[src/rtl/arb_pkg.sv]
// arb_pkg: shared encodings for the IF/MEM memory port arbiter
package arb_pkg;
  localparam logic [1:0] ST_IDLE = 2'd0;
  localparam logic [1:0] ST_ACCESS = 2'd1;
  localparam logic [1:0] ST_RESP = 2'd2;
  localparam logic OWN_IF = 1'b0;
  localparam logic OWN_MEM = 1'b1;
  localparam logic SZ_BYTE = 1'b0;
  localparam logic SZ_WORD = 1'b1;
  typedef struct packed {
    logic owner;
    logic rw;
    logic size;
    logic err;
  } req_attr_t;
endpackage

[src/rtl/mem_port_arbiter_if.sv]
// mem_port_arbiter_if: fetch, load/store and memory-side signals of the shared port
interface mem_port_arbiter_if #(
  parameter int AW = 8,
  parameter int DW = 32
);
  logic          if_req;
  logic [AW-1:0] if_addr;
  logic [DW-1:0] if_rdata;
  logic          if_done;
  logic          if_stall;
  logic          mem_req;
  logic          mem_rw;
  logic          mem_size;
  logic [AW-1:0] mem_addr;
  logic [DW-1:0] mem_wdata;
  logic [DW-1:0] mem_rdata;
  logic          mem_done;
  logic          mem_err;
  logic          mem_stall;
  logic          ram_en;
  logic          ram_rw;
  logic          ram_size;
  logic [AW-1:0] ram_addr;
  logic [DW-1:0] ram_wdata;
  logic [DW-1:0] ram_rdata;
  modport slave (
    input  if_req, if_addr, mem_req, mem_rw, mem_size, mem_addr, mem_wdata, ram_rdata,
    output if_rdata, if_done, if_stall, mem_rdata, mem_done, mem_err, mem_stall,
    output ram_en, ram_rw, ram_size, ram_addr, ram_wdata
  );
  modport master (
    output if_req, if_addr, mem_req, mem_rw, mem_size, mem_addr, mem_wdata, ram_rdata,
    input  if_rdata, if_done, if_stall, mem_rdata, mem_done, mem_err, mem_stall,
    input  ram_en, ram_rw, ram_size, ram_addr, ram_wdata
  );
endinterface

[src/rtl/arb_lat_counter.sv]
// arb_lat_counter: loadable down-counter with zero flag for memory access latency
module arb_lat_counter #(
  parameter int W = 1
) (
  input  logic         clk,
  input  logic         reset,
  input  logic         load,
  input  logic [W-1:0] load_val,
  input  logic         dec,
  output logic         zero
);
  logic [W-1:0] cnt;
  assign zero = cnt == '0;
  always_ff @(posedge clk or negedge reset) begin
    if (!reset) cnt <= '0;
    else if (load) cnt <= load_val;
    else if (dec) cnt <= cnt - 1'b1;
  end
endmodule

[src/rtl/mem_port_arbiter.sv]
// mem_port_arbiter: shares one memory port between instruction fetch and load/store
module mem_port_arbiter
  import arb_pkg::*;
#(
  parameter int LAT = 1,
  parameter int STARVE_MAX = 3
) (
  input logic               clk,
  input logic               reset,
  mem_port_arbiter_if.slave bus
);
  localparam int CW = $clog2(LAT) + 1;
  localparam int WW = $clog2(STARVE_MAX + 2);
  logic [1:0]    state;
  req_attr_t     attr;
  logic [WW-1:0] wait_cnt;
  logic          force_if;
  logic          grant_mem;
  logic          grant_if;
  logic          misalign;
  logic          cnt_zero;
  always_comb begin
    force_if = STARVE_MAX != 0 && wait_cnt == WW'(STARVE_MAX);
    grant_mem = state == ST_IDLE && bus.mem_req && !(bus.if_req && force_if);
    grant_if = state == ST_IDLE && bus.if_req && !grant_mem;
    misalign = bus.mem_size == SZ_WORD && bus.mem_addr[1:0] != 2'b00;
  end
  // Done/err are Moore outputs of RESP so an async reset clears them immediately
  assign bus.ram_en = state == ST_ACCESS;
  assign bus.if_done = state == ST_RESP && attr.owner == OWN_IF;
  assign bus.mem_done = state == ST_RESP && attr.owner == OWN_MEM;
  assign bus.mem_err = bus.mem_done && attr.err;
  assign bus.if_stall = bus.if_req && !bus.if_done;
  assign bus.mem_stall = bus.mem_req && !bus.mem_done;
  arb_lat_counter #(.W(CW)) u_lat (
    .clk     (clk),
    .reset   (reset),
    .load    (grant_if || (grant_mem && !misalign)),
    .load_val(CW'(LAT - 1)),
    .dec     (state == ST_ACCESS && !cnt_zero),
    .zero    (cnt_zero)
  );
  always_ff @(posedge clk or negedge reset) begin
    if (!reset) begin
      state <= ST_IDLE;
      attr <= '0;
      wait_cnt <= '0;
      bus.ram_addr <= '0;
      bus.ram_rw <= 1'b0;
      bus.ram_size <= 1'b0;
      bus.ram_wdata <= '0;
      bus.if_rdata <= '0;
      bus.mem_rdata <= '0;
    end else begin
      if (grant_if) wait_cnt <= '0;
      else if (grant_mem && bus.if_req && wait_cnt != WW'(STARVE_MAX)) wait_cnt <= wait_cnt + 1'b1;
      if (grant_mem || grant_if) begin
        state <= grant_mem && misalign ? ST_RESP : ST_ACCESS;
        attr <= '{owner: grant_mem, rw: grant_mem && bus.mem_rw,
                  size: grant_mem ? bus.mem_size : SZ_WORD, err: grant_mem && misalign};
        bus.ram_addr <= grant_mem ? bus.mem_addr : bus.if_addr;
        bus.ram_rw <= grant_mem && bus.mem_rw;
        bus.ram_size <= grant_mem ? bus.mem_size : SZ_WORD;
        if (grant_mem) bus.ram_wdata <= bus.mem_wdata;
      end else if (state == ST_ACCESS && cnt_zero) begin
        state <= ST_RESP;
        if (attr.owner == OWN_IF) bus.if_rdata <= bus.ram_rdata;
        else if (!attr.rw) bus.mem_rdata <= bus.ram_rdata;
      end else if (state == ST_RESP) begin
        state <= ST_IDLE;
      end
    end
  end
endmodule
[src/flat_wrapper.sv]
// flat-port wrapper written by rule: the top's interface ports become plain ports
module mem_port_arbiter_flat import arb_pkg::*;
#(
  parameter int LAT = 1,
  parameter int STARVE_MAX = 3
)
  (clk, reset, bus_if_req, bus_if_addr, bus_mem_req, bus_mem_rw, bus_mem_size, bus_mem_addr, bus_mem_wdata, bus_ram_rdata, bus_if_rdata, bus_if_done, bus_if_stall, bus_mem_rdata, bus_mem_done, bus_mem_err, bus_mem_stall, bus_ram_en, bus_ram_rw, bus_ram_size, bus_ram_addr, bus_ram_wdata);
  mem_port_arbiter_if bus_i ();
  input logic clk;
  input logic reset;
  input wire logic [$bits(bus_i.if_req)-1:0] bus_if_req;
  input wire logic [$bits(bus_i.if_addr)-1:0] bus_if_addr;
  input wire logic [$bits(bus_i.mem_req)-1:0] bus_mem_req;
  input wire logic [$bits(bus_i.mem_rw)-1:0] bus_mem_rw;
  input wire logic [$bits(bus_i.mem_size)-1:0] bus_mem_size;
  input wire logic [$bits(bus_i.mem_addr)-1:0] bus_mem_addr;
  input wire logic [$bits(bus_i.mem_wdata)-1:0] bus_mem_wdata;
  input wire logic [$bits(bus_i.ram_rdata)-1:0] bus_ram_rdata;
  output wire logic [$bits(bus_i.if_rdata)-1:0] bus_if_rdata;
  output wire logic [$bits(bus_i.if_done)-1:0] bus_if_done;
  output wire logic [$bits(bus_i.if_stall)-1:0] bus_if_stall;
  output wire logic [$bits(bus_i.mem_rdata)-1:0] bus_mem_rdata;
  output wire logic [$bits(bus_i.mem_done)-1:0] bus_mem_done;
  output wire logic [$bits(bus_i.mem_err)-1:0] bus_mem_err;
  output wire logic [$bits(bus_i.mem_stall)-1:0] bus_mem_stall;
  output wire logic [$bits(bus_i.ram_en)-1:0] bus_ram_en;
  output wire logic [$bits(bus_i.ram_rw)-1:0] bus_ram_rw;
  output wire logic [$bits(bus_i.ram_size)-1:0] bus_ram_size;
  output wire logic [$bits(bus_i.ram_addr)-1:0] bus_ram_addr;
  output wire logic [$bits(bus_i.ram_wdata)-1:0] bus_ram_wdata;
  assign bus_i.if_req = bus_if_req;
  assign bus_i.if_addr = bus_if_addr;
  assign bus_i.mem_req = bus_mem_req;
  assign bus_i.mem_rw = bus_mem_rw;
  assign bus_i.mem_size = bus_mem_size;
  assign bus_i.mem_addr = bus_mem_addr;
  assign bus_i.mem_wdata = bus_mem_wdata;
  assign bus_i.ram_rdata = bus_ram_rdata;
  assign bus_if_rdata = bus_i.if_rdata;
  assign bus_if_done = bus_i.if_done;
  assign bus_if_stall = bus_i.if_stall;
  assign bus_mem_rdata = bus_i.mem_rdata;
  assign bus_mem_done = bus_i.mem_done;
  assign bus_mem_err = bus_i.mem_err;
  assign bus_mem_stall = bus_i.mem_stall;
  assign bus_ram_en = bus_i.ram_en;
  assign bus_ram_rw = bus_i.ram_rw;
  assign bus_ram_size = bus_i.ram_size;
  assign bus_ram_addr = bus_i.ram_addr;
  assign bus_ram_wdata = bus_i.ram_wdata;
  mem_port_arbiter #(.LAT(LAT), .STARVE_MAX(STARVE_MAX)) u_core (.clk(clk), .reset(reset), .bus(bus_i));
endmodule
[config.mk]
export PLATFORM = ihp-sg13g2
export DESIGN_NAME = mem_port_arbiter_flat
export DESIGN_NICKNAME = d
export VERILOG_FILES = /design/src/rtl/arb_pkg.sv /design/src/rtl/mem_port_arbiter_if.sv /design/src/rtl/arb_lat_counter.sv /design/src/rtl/mem_port_arbiter.sv /design/src/flat_wrapper.sv
export SDC_FILE = /design/constraint.sdc
export NUM_CORES = 1
export LEC_CHECK = 0
export BUFFER_PORTS_ARGS = -buffer_cell sg13g2_buf_1
export CORE_ASPECT_RATIO = 0.9
export CORE_MARGIN = 24
export CORE_UTILIZATION = 50
export CTS_CLUSTER_SIZE = 8
export DETAILED_ROUTE_END_ITERATION = 8
export PLACE_DENSITY = 0.83
export SYNTH_ARGS = -nofsm -noshare
export SYNTH_HDL_FRONTEND = slang
export SYNTH_HIERARCHICAL = 1
export SYNTH_SLANG_ARGS = --single-unit
[constraint.sdc]
create_clock -name clk -period 1.6 [get_ports clk]
set_input_delay 0.32 -clock clk [delete_from_list [all_inputs] [get_ports clk]]
set_output_delay 0.32 -clock clk [all_outputs]
set_load 0.1 [all_outputs]
==> flow_metrics.tcl, run 1 <==
set metrics [dict create \
    status "finished, violations left" \
    violations "fanout limit" \
    critPathLaunchType "register" \
    layout_commonest_cell "buf_1" \
    arrival_ns 1.21 \
    hp-start "bus_mem_wdata[31]" \
    place.gp.congestion 0.604 \
    critPathMaxStageDelay_ns 0.36 \
    grt_pass1_vias 3823 \
    row_count 31 \
    postSynthCellCount 311 \
    cts_root_buffer "buf_4" \
    fanout_violations 1 \
    r2r_start "u_core/state[0]" \
    start_util_pct 52.2 \
    finalSetupTns_ns 0 \
    whs_ns 0.0845 \
    metal4_length_um 128 \
    clkSlewWorstSetupHoldPaths_ns 0.04 \
    die_w_um 184 \
    grt_max_degree 17 \
    finalHoldViolCount 0 \
    syn2layout_area_growth_pct 31.6 \
    max-vdd-ir-drop_mv 8.37 \
    yosysWarnings 5 \
    synth-seq-cells 114 \
    cts_max_level 5 \
    portBuffers 197 \
    avgSynthCellArea_um2 26.6 \
    vias 3359 \
    chipHeight_um 170 \
    rsz0062_at_grt "false" \
    antenna_found_initial 0 \
    critPathKind "reg -> out" \
    drt_iter0_markers 178 \
    wl_metal2_mm 9.93 \
    coreArea_um2 15900 \
    routedWlPerCell_um 32.3 \
    fin_crit_ns 1.53 \
    tightest_slew_ns 0.453 \
    synth_cell_types 27 \
    ant_nets 0 \
    grt_overflow 0 \
    final_cells 604 \
    cts_max_path_buffers 3 \
    r2r_setup_slack_ns 0.28 \
    drive_gt1_share_pct 13.1 \
    slew_headroom_pct 81.9 \
    max-cap-violations 0 \
    total_power_w 0.00664 \
    multi_input_area_um2 2440 \
    r2r_end "u_core/bus.if_rdata[2]" \
    place_inst 541 \
    cts_tree "done" \
    reg2regPathDepth 6 \
    holdCritPathClass "in -> reg" \
    setup_viol 0 \
    numClockSinks 114 \
    fmax_mhz 652 \
    crit_chain "nor2b_2 > buf_1" \
    cp-end-kind "primary output" \
    critPathMaxFanout 7 \
    hold_end "u_core/bus.ram_wdata[31]" \
    fin_nets 678 \
    fill_cells 703 \
    die_area_um2 31200 \
    yosysSeqAreaShare_pct 67.4 \
    drc 0 \
    num_antenna_cells 0 \
    grt_first_pass_wirelength_mm 29.0 \
    synth_nets 397 \
    seq_area_um2 5590 \
    firstDrtPassIters 4 \
    io_pins 198 \
    final_cell_mix "buf_1, dfrbpq_1, mux2_1, buf_4, inv_1" \
    cts.hold.buffers_added 0 \
    powerDensity_nw_per_um2 609 \
    dp_hpwl_mm 15.4 \
    crit_slowest_cell "buf_1" \
    min_path_cells 2 \
    viasPerCell 5.56 \
    power.leakage_nw 387 \
    crit_required_ns 1.28 \
    wl_mm 19.5 \
    slew_viol_final 0 \
    insertion_delay_ns 0.43 \
    fin_crit_sh_pct 95.8 \
    skew_ns 0.0116 \
    groute.usage.overall_pct 8.43 \
    synth_area_um2 8280 \
    tap_cells 0 \
    route.metal3.wl_mm 9.47 \
    numCtsBuffers 49 \
]
cells by family (layout without fill, tap and decap cells):
| group | after synthesis | in the layout | share of synthesized area, % |
|---|---|---|---|
| other | 1 | 1 | 0.0876 |
| XOR/XNOR | 1 | 1 | 0.175 |
| AO/OA/AOI/OAI | 25 | 25 | 3.33 |
| buffers and inverters | 30 | 323 | 3.26 |
| AND/OR/NAND/NOR | 44 | 44 | 4.62 |
| flip-flops | 114 | 114 | 67.4 |
| multiplexers | 96 | 96 | 21.1 |
flip-flops by register name, summed over array words and instances (netlist names):
signal and flops:
u_core/bus.mem_rdata 32, u_core/bus.ram_size 1, u_core/bus.if_rdata 32, u_core/attr 3, u_core/bus.ram_addr 8, u_core/bus.ram_wdata 32, u_core/wait_cnt 3, u_core/u_lat/cnt 1
u_core/state 2
report_power, final:
| group | switching [W] | internal, W | total, W |
|---|---|---|---|
| clock network | 0.000881 | 0.00151 | 0.00239 |
| registers | 0.0000167 | 0.00388 | 0.00390 |
| logic | 0.000271 | 0.0000820 | 0.000353 |
how the worst max path moves through the flow:
stage                     from                       end
3_3_place_gp        bus_if_req  u_core/bus.ram_wdata[18]
3_5_place_dp        bus_if_req            u_core/attr[3]
6_report       u_core/state[0]                bus_ram_en
5_1_grt        u_core/state[0]                bus_ram_en
2_1_floorplan  u_core/state[1]              bus_if_stall
4_1_cts         u_core/attr[3]               bus_mem_err
synthesized netlist by cell type:
master | n | area [µm²]
nand2_1 | 6 | 43.5
a22oi_1 | 1 | 10.8
or2_2 | 1 | 10.9
buf_8 | 3 | 70.8
o21ai_1 | 14 | 127
mux2_1 | 94 | 1710
nor2b_1 | 4 | 36.3
a21o_1 | 1 | 12.7
nand3_1 | 1 | 9.07
nand2b_1 | 4 | 36.3
tielo | 1 | 7.26
buf_4 | 3 | 43.5
nor2b_2 | 1 | 12.7
a21oi_1 | 1 | 9.07
a221oi_1 | 8 | 116
mux2_2 | 2 | 39.9
nor3_1 | 10 | 90.7
buf_1 | 4 | 29.0
xnor2_1 | 1 | 14.5
buf_2 | 5 | 45.4
nor3_2 | 1 | 16.3
inv_1 | 15 | 81.6
nand2_2 | 1 | 10.9
nor2_1 | 12 | 87.1
and2_1 | 2 | 18.1
dfrbpq_1 | 114 | 5580
nor2_2 | 1 | 10.9
area by class of cell:
class / instances / share of cell area [%]
sequential: 114 / 51.3
multi-input combinational: 166 / 22.4
timing repair buffer: 245 / 16.9
clock buffer: 49 / 7.86
inverter: 15 / 0.749
clock inverter: 14 / 0.699
tie: 1 / 0.0666
layer usage:
layer	GRT usage (%)	vias to the layer above	part of all wire, %
Metal5	0	-	0.031
Metal4	0	2	0.66
Metal3	14.4	35	48
Metal2	19.9	1567	51
Metal1	-	1755	-
per-stage QoR:
stage               setup WS, ns  util [%]  area (µm²)
floorplan                 0.0336         -        8300
global placement           0.263      62.7        9950
detailed placement         0.115      62.8        9960
CTS                       0.0449      68.7       10900
global route             0.00508      68.7       10900
finish                    0.0665      68.7       10900
repair_timing:
action / 4_1_cts / 5_1_grt
resized for setup: 2 / 2
pin swaps: 0 / 1
setup buffers: 0 / 0
setup endpoints to repair: 2 / 1
worst max-delay path: cells and delay by family (launching register included):
kind          cells  cell delay [ns]
buf+inv           1             0.36
flops             1             0.26
simple gates      1             0.17
Power figures use the tool's default switching activity.
==> inputs of run 2 (changes only) <==
--- a/config.mk
+++ b/config.mk
@@ -5,13 +5,14 @@
 export SDC_FILE = /design/constraint.sdc
 export NUM_CORES = 1
 export LEC_CHECK = 0
+export ABC_AREA = 1
 export BUFFER_PORTS_ARGS = -buffer_cell sg13g2_buf_1
 export CORE_ASPECT_RATIO = 0.9
 export CORE_MARGIN = 24
 export CORE_UTILIZATION = 50
 export CTS_CLUSTER_SIZE = 8
 export DETAILED_ROUTE_END_ITERATION = 8
-export PLACE_DENSITY = 0.83
+export PLACE_DENSITY = 0.82
 export SYNTH_ARGS = -nofsm -noshare
 export SYNTH_HDL_FRONTEND = slang
 export SYNTH_HIERARCHICAL = 1
==> run 2 against run 1 <==
Effect of this change:
- the flow still finishes with violations (fanout limit)
- combinational power rose to 19 times the previous value
- power rose to 2.5 times the previous value
- synthesized area rose by 7.3%
- via count grew 25%
- critical path depth rose by 3
- critical path type unchanged
==> flow_metrics.tcl, run 2 <==
set metrics [dict create \
    cts_max_level 5 \
    finalSetupTns_ns 0 \
    fin_crit_ns 1.50 \
    num_antenna_cells 0 \
    firstDrtPassIters 4 \
    tap_cells 0 \
    setup_ws_ns 0.0976 \
    synthTopCellsByArea "dfrbpq_1, o21ai_1, nand2_1" \
    comb_power_share_pct 39.2 \
    fill_cells 733 \
    wl_mm 22.0 \
    pwr-share-seq_pct 36.1 \
    ctsResizeCount 0 \
    numCtsBuffers 49 \
    groute.usage.overall_pct 8.93 \
    die_w_um 189 \
    grt_first_pass_wirelength_mm 33.0 \
    fin_crit_sh_pct 93.9 \
    portBuffers 197 \
    vias 4193 \
    grt_overflow 0 \
    holdCritPathClass "in -> reg" \
    ant_nets 0 \
    grt_max_degree 17 \
    dp_hpwl_mm 17.1 \
    metal4_usage_pct 0.0806 \
    status "finished, violations left" \
    synth_area_um2 8890 \
    cts_setup_buffers 0 \
    numClockSinks 114 \
    yosysSeqAreaShare_pct 62.8 \
    insertion_delay_ns 0.36 \
    row_count 32 \
    place_inst 710 \
    slew_viol_final 0 \
    cts_tree "done" \
    violations "fanout limit" \
    viasPerCell 5.42 \
    antenna_found_initial 0 \
    final_cells 773 \
    grtUsagemetal2_pct 20.9 \
    final_cell_mix "buf_1, dfrbpq_1, inv_1, nand2_1, nor2_1" \
    start_util_pct 52.4 \
    tightest_slew_ns 0.462 \
    max-cap-violations 0 \
    rsz0062_at_grt "false" \
    drive_gt1_share_pct 12.4 \
    drt_iter0_markers 191 \
    critPathKind "reg -> out" \
    cts_max_path_buffers 3 \
    clkSlewWorstSetupHoldPaths_ns 0.02 \
    cp-end-kind "primary output" \
    yosys.area.top_type_share_pct 62.8 \
    p_int_w 0.00966 \
    yosysWarnings 5 \
    avgSynthCellArea_um2 18.7 \
    routedWlPerCell_um 28.4 \
    chipHeight_um 174 \
    coreArea_um2 17000 \
    finalHoldViolCount 0 \
    die_area_um2 32900 \
    slew_headroom_pct 81.6 \
    critPathMaxFanout 5 \
    power.leakage_nw 413 \
    layout_commonest_cell "buf_1" \
    synth_cell_types 24 \
    grt_pass1_vias 4522 \
    skew_ns 0.00412 \
    fin_nets 847 \
    max-vdd-ir-drop_mv 19.0 \
    p_sw_w 0.00720 \
    swShare_pct 42.7 \
    largestRegisters "u_core/bus.if_rdata (32), u_core/bus.mem_rdata (32), u_core/bus.ram_wdata (32)" \
    critPathLaunchType "register" \
    synth_ff_type "dfrbpq_1" \
    use_metal3_pct 15.3 \
    synth-seq-cells 114 \
    arrival_ns 1.18 \
    place.gp.congestion 0.607 \
    postSynthCellCount 475 \
    fmax_mhz 666 \
    dp_slack_ns 0.219 \
    drc 0 \
    cts.hold.buffers_added 0 \
    fin_util_pct 70.7 \
    cts_root_buffer "buf_8" \
    pwr-share-clk_pct 24.7 \
    io_pins 198 \
    syn2layout_area_growth_pct 34.9 \
    crit_required_ns 1.28 \
    synth.largest_area_cell "dfrbpq_1" \
    synth_most_common_cell "dfrbpq_1" \
    synth_nets 561 \
    setup_viol 0 \
    synth_common_cells "dfrbpq_1, inv_1, nand2_1, nor2_1, o21ai_1" \
    powerDensity_nw_per_um2 1410 \
    fanout_violations 1 \
    busiest_layer "Metal2" \
]
-- run 2: cell count changes after synthesis, sizes merged, moves of 8 or more --
| cell | previous run | this run |
|---|---|---|
| nor2 | 13 | 54 |
| mux2 | 96 | 11 |
| inv | 15 | 77 |
| o21ai | 14 | 47 |
| nand4 | 0 | 11 |
| nand2 | 7 | 60 |
| a221oi | 8 | 0 |
| a21oi | 1 | 44 |
| nand3 | 1 | 18 |
| buf | 15 | 26 |
-- run 2: path summary, 6_finish.rpt --
check	from	endpoint	slack [ns]	cells past startpoint
hold / removal	bus_mem_wdata[18]	u_core/bus.ram_wdata[18]	0.14	3
max in group asynchronous	reset	u_core/bus.ram_wdata[28]	0.90	4
setup reg to reg	u_core/state[0]	u_core/bus.mem_rdata[10]	0.22	8
hold reg to reg	u_core/bus.ram_wdata[10]	u_core/bus.ram_wdata[10]	0.29	2
min in group asynchronous	reset	u_core/bus.if_rdata[14]	0.32	1
setup / recovery	u_core/state[0]	bus_if_stall	0.1	5
-- run 2: per-layer routing --
metal | wire, µm | vias up
Metal4 | 352 | 0
Metal3 | 10600 | 69
Metal1 | - | 2191
Metal2 | 11000 | 1933
Metal5 | 0 | -
-- run 2: per-stage QoR --
stage	hold WS (ns)	instance area, µm²	total power (W)
after floorplan	0.255	8890	0.0116
after detailed placement	0.275	10400	0.0127
after global placement	0.274	10400	0.0125
after CTS	0.121	12000	0.0169
after global routing	0.118	12000	0.0175
final	0.135	12000	0.0169
-- run 2: cell type report --
| class | instances | area [µm²] | share of cell area [%] |
|---|---|---|---|
| tie cells | 1 | 7.26 | 0.0606 |
| flip-flops and latches | 114 | 5580 | 46.6 |
| clock buffers | 49 | 1500 | 12.6 |
| multi-input cells | 257 | 2370 | 19.8 |
| clock inverters | 14 | 76.2 | 0.636 |
| inverters | 77 | 425 | 3.54 |
| repair buffers | 261 | 2020 | 16.9 |
-- run 2: cells by family (layout without fill, tap and decap cells) --
kind of cell	after synthesis	in the layout	synth area share, %
XOR/XNOR	1	1	0.163
AO/OA/AOI/OAI	91	91	10.3
AND/OR/NAND/NOR	154	154	13.9
other	1	1	0.0817
buffers and inverters	103	401	10.4
flip-flops	114	114	62.8
multiplexers	11	11	2.25
-- run 2: worst max-delay path, stage by stage (launching register included) --
cell	delay (ns)
dfrbpq_1	0.27
inv_4	0.06
nand2_1	0.07
nor2_1	0.08
nor2_1	0.10
buf_2	0.25
-- run 2: power by group through the flow --
stage	combinational, W	clock, W	sequential [W]
6_report	0.00661	0.00417	0.00608
5_1_grt	0.00691	0.00436	0.00618
4_1_cts	0.00664	0.00420	0.00609
3_5_place_dp	0.00660	0	0.00610
3_3_place_gp	0.00650	0	0.00604
2_1_floorplan	0.00150	0	0.0101
